$ cat config.mk
export PLATFORM = ihp-sg13g2
export DESIGN_NAME = rv2t_stage_sequencer
export DESIGN_NICKNAME = d
export VERILOG_FILES = /design/src/rtl/rv2t_ctl_pkg.sv /design/src/rtl/rv2t_mem_timeout.sv /design/src/rtl/rv2t_stage_sequencer.sv
export SDC_FILE = /design/constraint.sdc
export NUM_CORES = 1
export LEC_CHECK = 0
export BUFFER_PORTS_ARGS = -buffer_cell sg13g2_buf_1
export CAP_MARGIN = 20
export CORE_MARGIN = 24
export CORE_UTILIZATION = 54
export CTS_CLUSTER_DIAMETER = 150
export DETAILED_ROUTE_END_ITERATION = 6
export HOLD_SLACK_MARGIN = 0.15
export PLACE_DENSITY = 0.92
export RECOVER_POWER = 100
export SYNTH_ARGS = -nofsm -noshare
export SYNTH_HDL_FRONTEND = slang
export SYNTH_HIERARCHICAL = 1
export SYNTH_SLANG_ARGS = --single-unit
$ cat constraint.sdc
create_clock -name clk -period 1.3 [get_ports clk]
set_input_delay 0.065 -clock clk [delete_from_list [all_inputs] [get_ports clk]]
set_output_delay 0.065 -clock clk [all_outputs]
set_load 0.005 [all_outputs]
$ cat src/rtl/rv2t_ctl_pkg.sv
`default_nettype none
// ============================================================================
// Module      : rv2t_ctl_pkg
// Description : Shared control definitions for the RV2T stage sequencer:
//               FSM state encodings, trap cause codes and a helper that sizes
//               the MEM_WAIT timeout counter.
// Revision    : 1.0 - initial release
// ============================================================================
package rv2t_ctl_pkg;

  // Sequencer states; the numeric values are visible on the debug port
  typedef enum logic [2:0] {
    ST_IDLE        = 3'd0,
    ST_FETCH       = 3'd1,
    ST_DECODE      = 3'd2,
    ST_EXECUTE     = 3'd3,
    ST_MEM_WAIT    = 3'd4,
    ST_MULDIV_WAIT = 3'd5,
    ST_WRITEBACK   = 3'd6,
    ST_SLEEP       = 3'd7
  } rv2t_state_e;

  // Trap cause codes (RISC-V mcause numbering)
  localparam logic [3:0] c_CAUSE_NONE        = 4'd0;
  localparam logic [3:0] c_CAUSE_ILLEGAL     = 4'd2;
  localparam logic [3:0] c_CAUSE_LOAD_FAULT  = 4'd5;
  localparam logic [3:0] c_CAUSE_STORE_FAULT = 4'd7;
  localparam logic [3:0] c_CAUSE_M_IRQ       = 4'd11;

  // Counter width able to hold the value max_count (never narrower than 1)
  function automatic int timeout_width(input int max_count);
    if (max_count < 1) begin
      return 1;
    end
    return $clog2(max_count + 1);
  endfunction

endpackage
`default_nettype wire

$ cat src/rtl/rv2t_mem_timeout.sv
`default_nettype none
// ============================================================================
// Module      : rv2t_mem_timeout
// Description : Saturating cycle counter for the MEM_WAIT state. Counts up
//               from zero while enabled and flags when MAX_COUNT is reached.
//               A synchronous clear takes priority over counting.
// Revision    : 1.0 - initial release
// ============================================================================
module rv2t_mem_timeout
  import rv2t_ctl_pkg::*;
#(
  parameter int MAX_COUNT = 255
) (
  input  logic clk,
  input  logic reset_n,
  input  logic clear,
  input  logic enable,
  output logic expired
);

  localparam int                 CNT_W   = timeout_width(MAX_COUNT);
  localparam logic [CNT_W-1:0]   c_LIMIT = CNT_W'(MAX_COUNT);
  localparam logic [CNT_W-1:0]   c_ONE   = CNT_W'(1);

  logic [CNT_W-1:0] r_count;

  // Count cycles while enabled; hold at the limit so expired stays asserted
  always_ff @(posedge clk or negedge reset_n) begin
    if (!reset_n) begin
      r_count <= '0;
    end else if (clear) begin
      r_count <= '0;
    end else if (enable && !expired) begin
      r_count <= r_count + c_ONE;
    end
  end

  assign expired = (r_count == c_LIMIT);

endmodule
`default_nettype wire

$ cat src/rtl/rv2t_stage_sequencer.sv
`default_nettype none
// ============================================================================
// Module      : rv2t_stage_sequencer
// Description : Multi-cycle pipeline stage sequencer for the RV2T core.
//               Walks each instruction through FETCH, DECODE, EXECUTE, an
//               optional wait state (memory, mul/div or WFI sleep) and
//               WRITEBACK, producing one-cycle stage strobes and the trap
//               entry strobe with its cause code.
//               Optional feature macro: RV2T_HW_MUL_DIV_EN
//                 defined   - mul/div ops wait in MULDIV_WAIT for muldiv_done
//                 undefined - mul/div ops trap as illegal instructions
// Revision    : 1.0 - initial release
// ============================================================================
module rv2t_stage_sequencer
  import rv2t_ctl_pkg::*;
#(
  parameter int MEM_TIMEOUT = 255
) (
  input  logic       clk,
  input  logic       reset_n,
  input  logic       sync_reset,
  input  logic       run,
  input  logic       fetch_done,
  input  logic       ctl_LOAD,
  input  logic       ctl_STORE,
  input  logic       ctl_MUL_DIV_FUNCT3,
  input  logic       ctl_WFI,
  input  logic       ctl_MRET,
  input  logic       illegal_instr,
  input  logic       mem_done,
  input  logic       muldiv_done,
  input  logic       irq_pending,
  output logic       fetch_enable,
  output logic       decode_enable,
  output logic       exe_enable,
  output logic       mem_enable,
  output logic       wb_enable,
  output logic       trap_enable,
  output logic [3:0] trap_cause,
  output logic [2:0] state
);

  rv2t_state_e r_state;
  rv2t_state_e w_next_state;

  logic       r_fetch_enable;
  logic       r_decode_enable;
  logic       r_exe_enable;
  logic       r_mem_enable;
  logic       r_wb_enable;
  logic       r_trap_enable;
  logic [3:0] r_trap_cause;

  // Remembers whether the access now in MEM_WAIT is a store (fault cause 7)
  logic       r_is_store;

  // Exception detected on the transition into WRITEBACK
  logic       w_wb_exc;
  logic [3:0] w_wb_cause;
  logic       w_enter_wb;

  logic       w_cnt_clear;
  logic       w_cnt_enable;
  logic       w_mem_expired;

  // MRET needs no sequencing beyond the plain path; mul/div completion is
  // only meaningful when the hardware unit is present
`ifdef RV2T_HW_MUL_DIV_EN
  logic w_unused_inputs;
  assign w_unused_inputs = ctl_MRET;
`else
  logic w_unused_inputs;
  assign w_unused_inputs = ctl_MRET ^ muldiv_done;
`endif

  // The timeout counter runs only inside MEM_WAIT and restarts from zero on
  // every entry because it is held clear in all other states
  assign w_cnt_enable = (r_state == ST_MEM_WAIT);
  assign w_cnt_clear  = sync_reset || (r_state != ST_MEM_WAIT);

  rv2t_mem_timeout #(
    .MAX_COUNT (MEM_TIMEOUT)
  ) u_mem_timeout (
    .clk     (clk),
    .reset_n (reset_n),
    .clear   (w_cnt_clear),
    .enable  (w_cnt_enable),
    .expired (w_mem_expired)
  );

  // Next-state selection and exception detection for the WRITEBACK entry
  always_comb begin
    w_next_state = r_state;
    w_wb_exc     = 1'b0;
    w_wb_cause   = c_CAUSE_NONE;
    case (r_state)
      ST_IDLE: begin
        if (run) begin
          w_next_state = ST_FETCH;
        end
      end
      ST_FETCH: begin
        if (fetch_done) begin
          w_next_state = ST_DECODE;
        end
      end
      ST_DECODE: begin
        w_next_state = ST_EXECUTE;
      end
      ST_EXECUTE: begin
        if (illegal_instr) begin
          w_next_state = ST_WRITEBACK;
          w_wb_exc     = 1'b1;
          w_wb_cause   = c_CAUSE_ILLEGAL;
        end else if (ctl_LOAD || ctl_STORE) begin
          w_next_state = ST_MEM_WAIT;
        end else if (ctl_MUL_DIV_FUNCT3) begin
`ifdef RV2T_HW_MUL_DIV_EN
          w_next_state = ST_MULDIV_WAIT;
`else
          w_next_state = ST_WRITEBACK;
          w_wb_exc     = 1'b1;
          w_wb_cause   = c_CAUSE_ILLEGAL;
`endif
        end else if (ctl_WFI) begin
          w_next_state = ST_SLEEP;
        end else begin
          w_next_state = ST_WRITEBACK;
        end
      end
      ST_MEM_WAIT: begin
        // A completion arriving on the timeout cycle is not a fault
        if (mem_done) begin
          w_next_state = ST_WRITEBACK;
        end else if (w_mem_expired) begin
          w_next_state = ST_WRITEBACK;
          w_wb_exc     = 1'b1;
          w_wb_cause   = r_is_store ? c_CAUSE_STORE_FAULT : c_CAUSE_LOAD_FAULT;
        end
      end
      ST_MULDIV_WAIT: begin
`ifdef RV2T_HW_MUL_DIV_EN
        if (muldiv_done) begin
          w_next_state = ST_WRITEBACK;
        end
`else
        w_next_state = ST_IDLE;
`endif
      end
      ST_SLEEP: begin
        if (irq_pending) begin
          w_next_state = ST_WRITEBACK;
        end
      end
      ST_WRITEBACK: begin
        w_next_state = run ? ST_FETCH : ST_IDLE;
      end
      default: begin
        w_next_state = ST_IDLE;
      end
    endcase
  end

  assign w_enter_wb = (w_next_state == ST_WRITEBACK);

  // State register with registered stage strobes; each strobe is raised on
  // the edge that enters its state, so it covers that state's first cycle
  always_ff @(posedge clk or negedge reset_n) begin
    if (!reset_n) begin
      r_state         <= ST_IDLE;
      r_fetch_enable  <= 1'b0;
      r_decode_enable <= 1'b0;
      r_exe_enable    <= 1'b0;
      r_mem_enable    <= 1'b0;
      r_wb_enable     <= 1'b0;
      r_trap_enable   <= 1'b0;
      r_trap_cause    <= c_CAUSE_NONE;
      r_is_store      <= 1'b0;
    end else if (sync_reset) begin
      r_state         <= ST_IDLE;
      r_fetch_enable  <= 1'b0;
      r_decode_enable <= 1'b0;
      r_exe_enable    <= 1'b0;
      r_mem_enable    <= 1'b0;
      r_wb_enable     <= 1'b0;
      r_trap_enable   <= 1'b0;
      r_is_store      <= 1'b0;
    end else begin
      r_state         <= w_next_state;
      r_fetch_enable  <= (w_next_state == ST_FETCH)    && (r_state != ST_FETCH);
      r_decode_enable <= (w_next_state == ST_DECODE)   && (r_state != ST_DECODE);
      r_exe_enable    <= (w_next_state == ST_EXECUTE)  && (r_state != ST_EXECUTE);
      r_mem_enable    <= (w_next_state == ST_MEM_WAIT) && (r_state != ST_MEM_WAIT);

      // Exceptions suppress the register write and win over interrupts
      r_wb_enable     <= w_enter_wb && !w_wb_exc;
      r_trap_enable   <= w_enter_wb && (w_wb_exc || irq_pending);
      if (w_enter_wb && w_wb_exc) begin
        r_trap_cause <= w_wb_cause;
      end else if (w_enter_wb && irq_pending) begin
        r_trap_cause <= c_CAUSE_M_IRQ;
      end

      // Decode strobes may drop once EXECUTE is over, so capture the
      // access direction here; a load wins if both are flagged
      if (r_state == ST_EXECUTE) begin
        r_is_store <= ctl_STORE && !ctl_LOAD;
      end
    end
  end

  assign fetch_enable  = r_fetch_enable;
  assign decode_enable = r_decode_enable;
  assign exe_enable    = r_exe_enable;
  assign mem_enable    = r_mem_enable;
  assign wb_enable     = r_wb_enable;
  assign trap_enable   = r_trap_enable;
  assign trap_cause    = r_trap_cause;
  assign state         = r_state;

endmodule
`default_nettype wire

# Word level (Yosys, flattened, before mapping)
# Cells that the tools add are included.
dict set report totals {
  reg_bits 22
  out_inout_bits 13
}
dict set report classes {
  bitwise 1
  muxes 37
  reduce_logical 21
  eq_ne 17
  n_addsub 1
}
# operator n
set op_table {}
lappend op_table {{$mux W3} 8}
lappend op_table {{$pmux W3 S8} 1}
lappend op_table {{$eq A3 B3 Y1 const B} 6}
lappend op_table {{$mux W1} 16}
lappend op_table {{$mux W8} 2}
lappend op_table {{$eq A3 B2 Y1 const B} 4}
lappend op_table {{$mux W2} 6}
lappend op_table {{$logic_and A1 B1 Y1} 10}
lappend op_table {{$add A8 B1 Y8 const B} 1}
lappend op_table {{$eq A8 B8 Y1 const B} 1}
lappend op_table {{$mux W4} 2}
lappend op_table {{$eq A3 B1 Y1 const B} 2}
lappend op_table {{$ne A3 B2 Y1 const B} 2}
lappend op_table {{$pmux W3 S2} 1}
lappend op_table {{$reduce_bool A2 Y1} 3}
lappend op_table {{$logic_not A1 Y1} 3}
lappend op_table {{$logic_not A3 Y1} 1}
lappend op_table {{$logic_or A1 B1 Y1} 3}
lappend op_table {{$ne A3 B1 Y1 const B} 1}
lappend op_table {{$ne A3 B3 Y1 const B} 1}
lappend op_table {{$pmux W1 S2} 1}
lappend op_table {{$reduce_and A2 Y1} 1}
lappend op_table {{$not A1 Y1} 1}

# Logic depth before layout (Yosys ltp)
dict set report depth {
  depth_word 9
  depth_mapped 7
}

# Modules after synthesis
# The synthesis kept the hierarchy.
# module n_inst area_per_inst_um2 cells_each
set modules_own_cells {}
lappend modules_own_cells {rv2t_stage_sequencer 1 1369.8 82}
lappend modules_own_cells {rv2t_mem_timeout 1 762.0 46}

# Least setup slack after synthesis
# Ideal clock, no wire load.
dict set report synth_path {
  path_kind {register to register}
  from {reg r_state[2] (netlist: state[2])}
  to {reg u_mem_timeout.r_count[6]}
  stages_incl_launch_ff 7
  setup_time_ns 0.118
  t_arrival_ns 1.046
  period_less_slack_ns 1.164
  setup_slack_ns 0.136
  cell_sequence {dfrbpq_1 > nor2b_2 > nor2b_2 > and4_1 > buf_2 > nand3_1 > mux2_1}
}
dict set report synth_via {
  elab_chain_cells 3
  elab_cells_between_ends 6
  cone_classes {eq/ne (2); mux (1); reduce/logical (3)}
}
# item line
set synth_lines {}
lappend synth_lines {{start: declaration} rv2t_stage_sequencer.sv:43} ;# rv2t_state_e r_state;
lappend synth_lines {{start signal: assignment} rv2t_stage_sequencer.sv:189} ;# r_state <= w_next_state;
lappend synth_lines {{$eq A3 B3 Y1} rv2t_stage_sequencer.sv:78} ;# assign w_cnt_enable = (r_state == ST_MEM_WAIT);
lappend synth_lines {{via w_cnt_enable} rv2t_stage_sequencer.sv:63} ;# logic w_cnt_enable;
lappend synth_lines {{$logic_and A1 B1 Y1} rv2t_mem_timeout.sv:33} ;# end else if (enable && !expired) begin
lappend synth_lines {{$reduce_bool A2 Y1 (no line)} --}
lappend synth_lines {{end signal: assignment} rv2t_mem_timeout.sv:34} ;# r_count <= r_count + c_ONE;
lappend synth_lines {{end: declaration} rv2t_mem_timeout.sv:25} ;# logic [CNT_W-1:0] r_count;
# The timed path passes the listed nets, and every way through them passes these cells.
# A chain may end at the register's enable or synchronous reset.

# Worst setup path in the final report
dict set report layout_path {
  from {reg u_mem_timeout.r_count[5]}
  to {reg r_trap_enable (netlist: trap_enable)}
}
dict set report layout_via {
  elab_chain_cells 7
  elab_cells_between_ends 11
  cone_classes {eq/ne (2); mux (7); reduce/logical (2)}
}
# item line
set layout_lines {}
lappend layout_lines {{$eq A8 B8 Y1 (*)} rv2t_mem_timeout.sv:38} ;# assign expired = (r_count == c_LIMIT);
lappend layout_lines {{via w_mem_expired} rv2t_stage_sequencer.sv:64} ;# logic w_mem_expired;
lappend layout_lines {{$mux W3 / $mux W1 (equally long branches)} rv2t_stage_sequencer.sv:135} ;# end else if (w_mem_expired) begin
lappend layout_lines {{$mux W3 / $mux W1 (equally long branches)} rv2t_stage_sequencer.sv:133} ;# if (mem_done) begin
lappend layout_lines {{$pmux W3 S8 / $pmux W1 S2 (equally long branches)} rv2t_stage_sequencer.sv:96} ;# case (r_state)
lappend layout_lines {{$eq A3 B3 Y1 / $logic_or A1 B1 Y1 (equally long branches)} {rv2t_stage_sequencer.sv:164, rv2t_stage_sequencer.sv:197}}
lappend layout_lines {{$logic_and A1 B1 Y1 (*)} rv2t_stage_sequencer.sv:197} ;# r_trap_enable <= w_enter_wb && (w_wb_exc || irq_pending);
lappend layout_lines {{$mux W1 (*)} rv2t_stage_sequencer.sv:179} ;# end else if (sync_reset) begin
lappend layout_lines {{end signal: assignment} rv2t_stage_sequencer.sv:197}
lappend layout_lines {{end: declaration} rv2t_stage_sequencer.sv:51} ;# logic r_trap_enable;
# Mark *: on every way through the listed nets, which the timed path passes. The rest lies on a longest branch.

==> summary.txt <==
Status
  – Status: finished, final reports clean

STA
  – Final period utilization: 94.4%
  – Pins Over Slew Limit: 0
  – Least-Margin Pin Slew: 0.258 ns
  – Final worst slack: approximately 0.073 ns
  – Setup TNS: 0 ns
  – Final setup fails: 0
  – Headroom to the max-slew limit: 89.7%
  – Worst-case clock skew: 0.0114 ns
  – Endpoints failing hold: 0
  – Max frequency: 815 MHz
  – Clock period minus worst slack: 1.23 ns
  – Max-fanout violation count: 0
  – Hold slack: 0.166 ns
  – Unrepaired setup endpoints after global routing: false

Global route
  – Vias in the first global route: 1,072
  – Total gr overflow: 0
  – First-pass GRT wire length: between 6 and 7 mm
  – GRT Overall Usage: just over 5%
  – Initial antenna violation count: 0
  – Largest net degree at the start of global routing: 9

Pwr
  – Power share of the sequential group: 74.4%
  – Worst vdd ir: ~2.7 mV
  – Comb pwr share: approximately 8.0%
  – Switching Fraction: between 10% and 20%
  – Leak: between 80 and 90 nW
  – Net switching power: 0.000208 W
  – PwrDens: 517 nW/um^2
  – Int Power: 0.00105 W
  – Clk network pwr share: between 15 and 20%

Hold path
  – Hold WC Path Type: primary input to flip-flop
  – Hold path startpoint: ctl_STORE
  – WHS Path Cells: 4
  – Hold Path Sink: r_is_store

Final layout
  – Antenna Cells: 0
  – Layout area overhead: 14.5%
  – Final #Nets: 185
  – Fin area: approximately 2400 sq um
  – Most frequent cells in the layout: buf_1, a21oi_1, dfrbpq_1
  – Commonest non-fill, non-tap cell in the layout: buf_1
  – Layout cell share with drive strength beyond 1: 8.19%

Setup path
  – Worst setup path class: flip-flop to flip-flop
  – Critical Path End Type: flip-flop
  – R2r endpoint: trap_enable
  – Arrival time worst endpoint: 1.29 ns
  – RR Startpoint: u_mem_timeout/r_count[5]
  – Critical Path Start Type: flip-flop
  – Reg2Reg Setup Slack: 0.07 ns
  – Worst Reg-to-Reg Cells: 7
  – Worst-path fanout max: 5
  – Required @ worst endpoint: approximately 1.4 ns

Synthesis
  – Syn avg cell area: around 17 sq um
  – Seq/Total Area, Yosys: around half
  – Number of synthesized register bits: 22
  – Synth Instances: 128
  – Synth warn: 4
  – Synth Cell Area: 2130 sq um
  – Syn_nets: ~140
  – Number of distinct library cells after synthesis: 29

Die
  – # IOs: 27
  – Die Area: 12,300 sq um
  – Die H: 111 um
  – Core area: 3540 sq um
  – Starting Density: 60.3%
  – Horiz. Die Dim: 111 um
  – N_taps: 0
  – Row count: 15

Routing
  – WL per Instance: 24.4 um
  – Initial DRC count: 163
  – Final WL: 4.16 mm
  – Antenna-violating nets left: 0
  – Via Count: 1,128
  – First-pass DRT Iterations: 4
  – DR DRC count: 0
  – Vias per Instance: 6.60

Clocking
  – Cts bufs inserted: 5
  – Worst-Skew Late Latency: 0.20 ns
  – Clock buffer depth: 2
  – TritonCTS clock tree: done
  – Clock Tree Root: buf_2
  – Worst-path clk slew: 0.06 ns
  – Clk sink count: 22
  – H-tree depth: 2

Placement
  – Routability cong.: approximately 0.49
  – Post-place setup slack: 0.0689 ns
  – Port Buffers: 24
  – Placed cell areas: 2320 sq um
  – Post-detail-place hpwl: 3.28 mm

Flow run
  – MaxCap Viol Count: 0
==> cells by family (layout without fill, tap and decap cells) <==
kind of cell    count (synthesis)  after routing  synth area share [%]
simple gates                   62             62                  28.3
compound gates                 33             33                  15.0
flops                          22             22                  50.6
buf+inv                         9             52                  4.43
mux                             2              2                  1.79
==> power by group through the flow <==
stage          Sequential, W  Clock, W  Combinational, W
2_1_floorplan       0.000955         0         0.0000615
3_3_place_gp        0.000955         0         0.0000886
3_5_place_dp        0.000956         0         0.0000929
4_1_cts             0.000938  0.000229         0.0000997
5_1_grt             0.000937  0.000257          0.000113
6_report            0.000939  0.000222          0.000101
==> what timing repair did <==
action / CTS / global route
setup buffers: 0 / 1
gates resized for setup: 0 / 2
hold buffers: 3 / 0
endpoints found under the hold margin: 6 / 0
endpoints found under the setup margin: 0 / 4
==> synthesized netlist by cell type <==
library cell  number  area share (%)
dfrbpq_1          22              51
a21oi_1           20             8.5
nor2b_1            9             3.8
nand2_1            8             2.7
nand3_1            7             3.0
nor3_1             7             3.0
o21ai_1            7             3.0
inv_1              6             1.5
and2_1             5             2.1
and4_1             4             2.7
nor2_1             4             1.4
a21o_1             3             1.8
nand2b_1           3             1.3
or2_1              3             1.3
a22oi_1            2             1.0
and3_1             2             1.2
nand3b_1           2             1.2
nand4_1            2             1.0
nor2b_2            2             1.2
a21oi_2            1            0.68
and2_2             1            0.51
and3_2             1            0.60
and4_2             1            0.77
buf_1              1            0.34
buf_16             1             2.1
buf_2              1            0.43
mux2_1             1            0.85
mux2_2             1            0.94
nor4_1             1            0.51
==> critical path: stages (launching register included) <==
cell and delay, ns:
dfrbpq_1 0.22, and3_2 0.15, and4_1 0.16, or2_1 0.08
a21oi_1 0.07, mux2_2 0.16, a21o_1 0.17, a21oi_1 0.10
==> worst max path at each step <==
stage                                         from                        to  slack, ns
after global routing      u_mem_timeout/r_count[5]               trap_enable      0.009
after global placement    u_mem_timeout/r_count[6]             trap_cause[2]       0.10
after CTS                 u_mem_timeout/r_count[6]               trap_enable       0.04
after floorplan                           state[2]  u_mem_timeout/r_count[6]       0.14
final                     u_mem_timeout/r_count[5]               trap_enable       0.07
after detailed placement  u_mem_timeout/r_count[6]             trap_cause[2]       0.07
==> area by class of cell <==
class | instances | area [sq um]
inverter | 6 | 32.7
clock inverter | 2 | 10.9
clock buffer | 5 | 45.4
sequential | 22 | 1080
fill | 165 | 1100
timing repair buffer | 39 | 310
multi-input combinational | 97 | 960
==> layer usage <==
layer | wire (um) | global-route usage (%) | part of all wire, % | vias to the layer above
Metal3 | 1710 | 7.27 | 41 | 77
Metal4 | 325 | 0 | 7.8 | 0
Metal1 | - | - | - | 557
Metal2 | 2130 | 13.7 | 51 | 494
Metal5 | 0 | 0 | 0 | -
==> stage by stage <==
stage | std cells | utilization [%] | power [W]
after global placement | 160 | 65.7 | 0.00104
after CTS | 170 | 68.7 | 0.00127
after floorplan | 128 | - | 0.00102
final | 171 | 69.0 | 0.00126
after detailed placement | 160 | 65.7 | 0.00105
after global routing | 171 | 69.0 | 0.00131
==> registers in the layout, summed over array words and instances, names as in the netlist <==
| register | count |
|---|---|
| u_mem_timeout/r_count | 8 |
| r_is_store | 1 |
| trap_cause | 4 |
| decode_enable | 1 |
| state | 3 |
| mem_enable | 1 |
| trap_enable | 1 |
| wb_enable | 1 |
| fetch_enable | 1 |
| exe_enable | 1 |
Power figures use the tool's default switching activity.
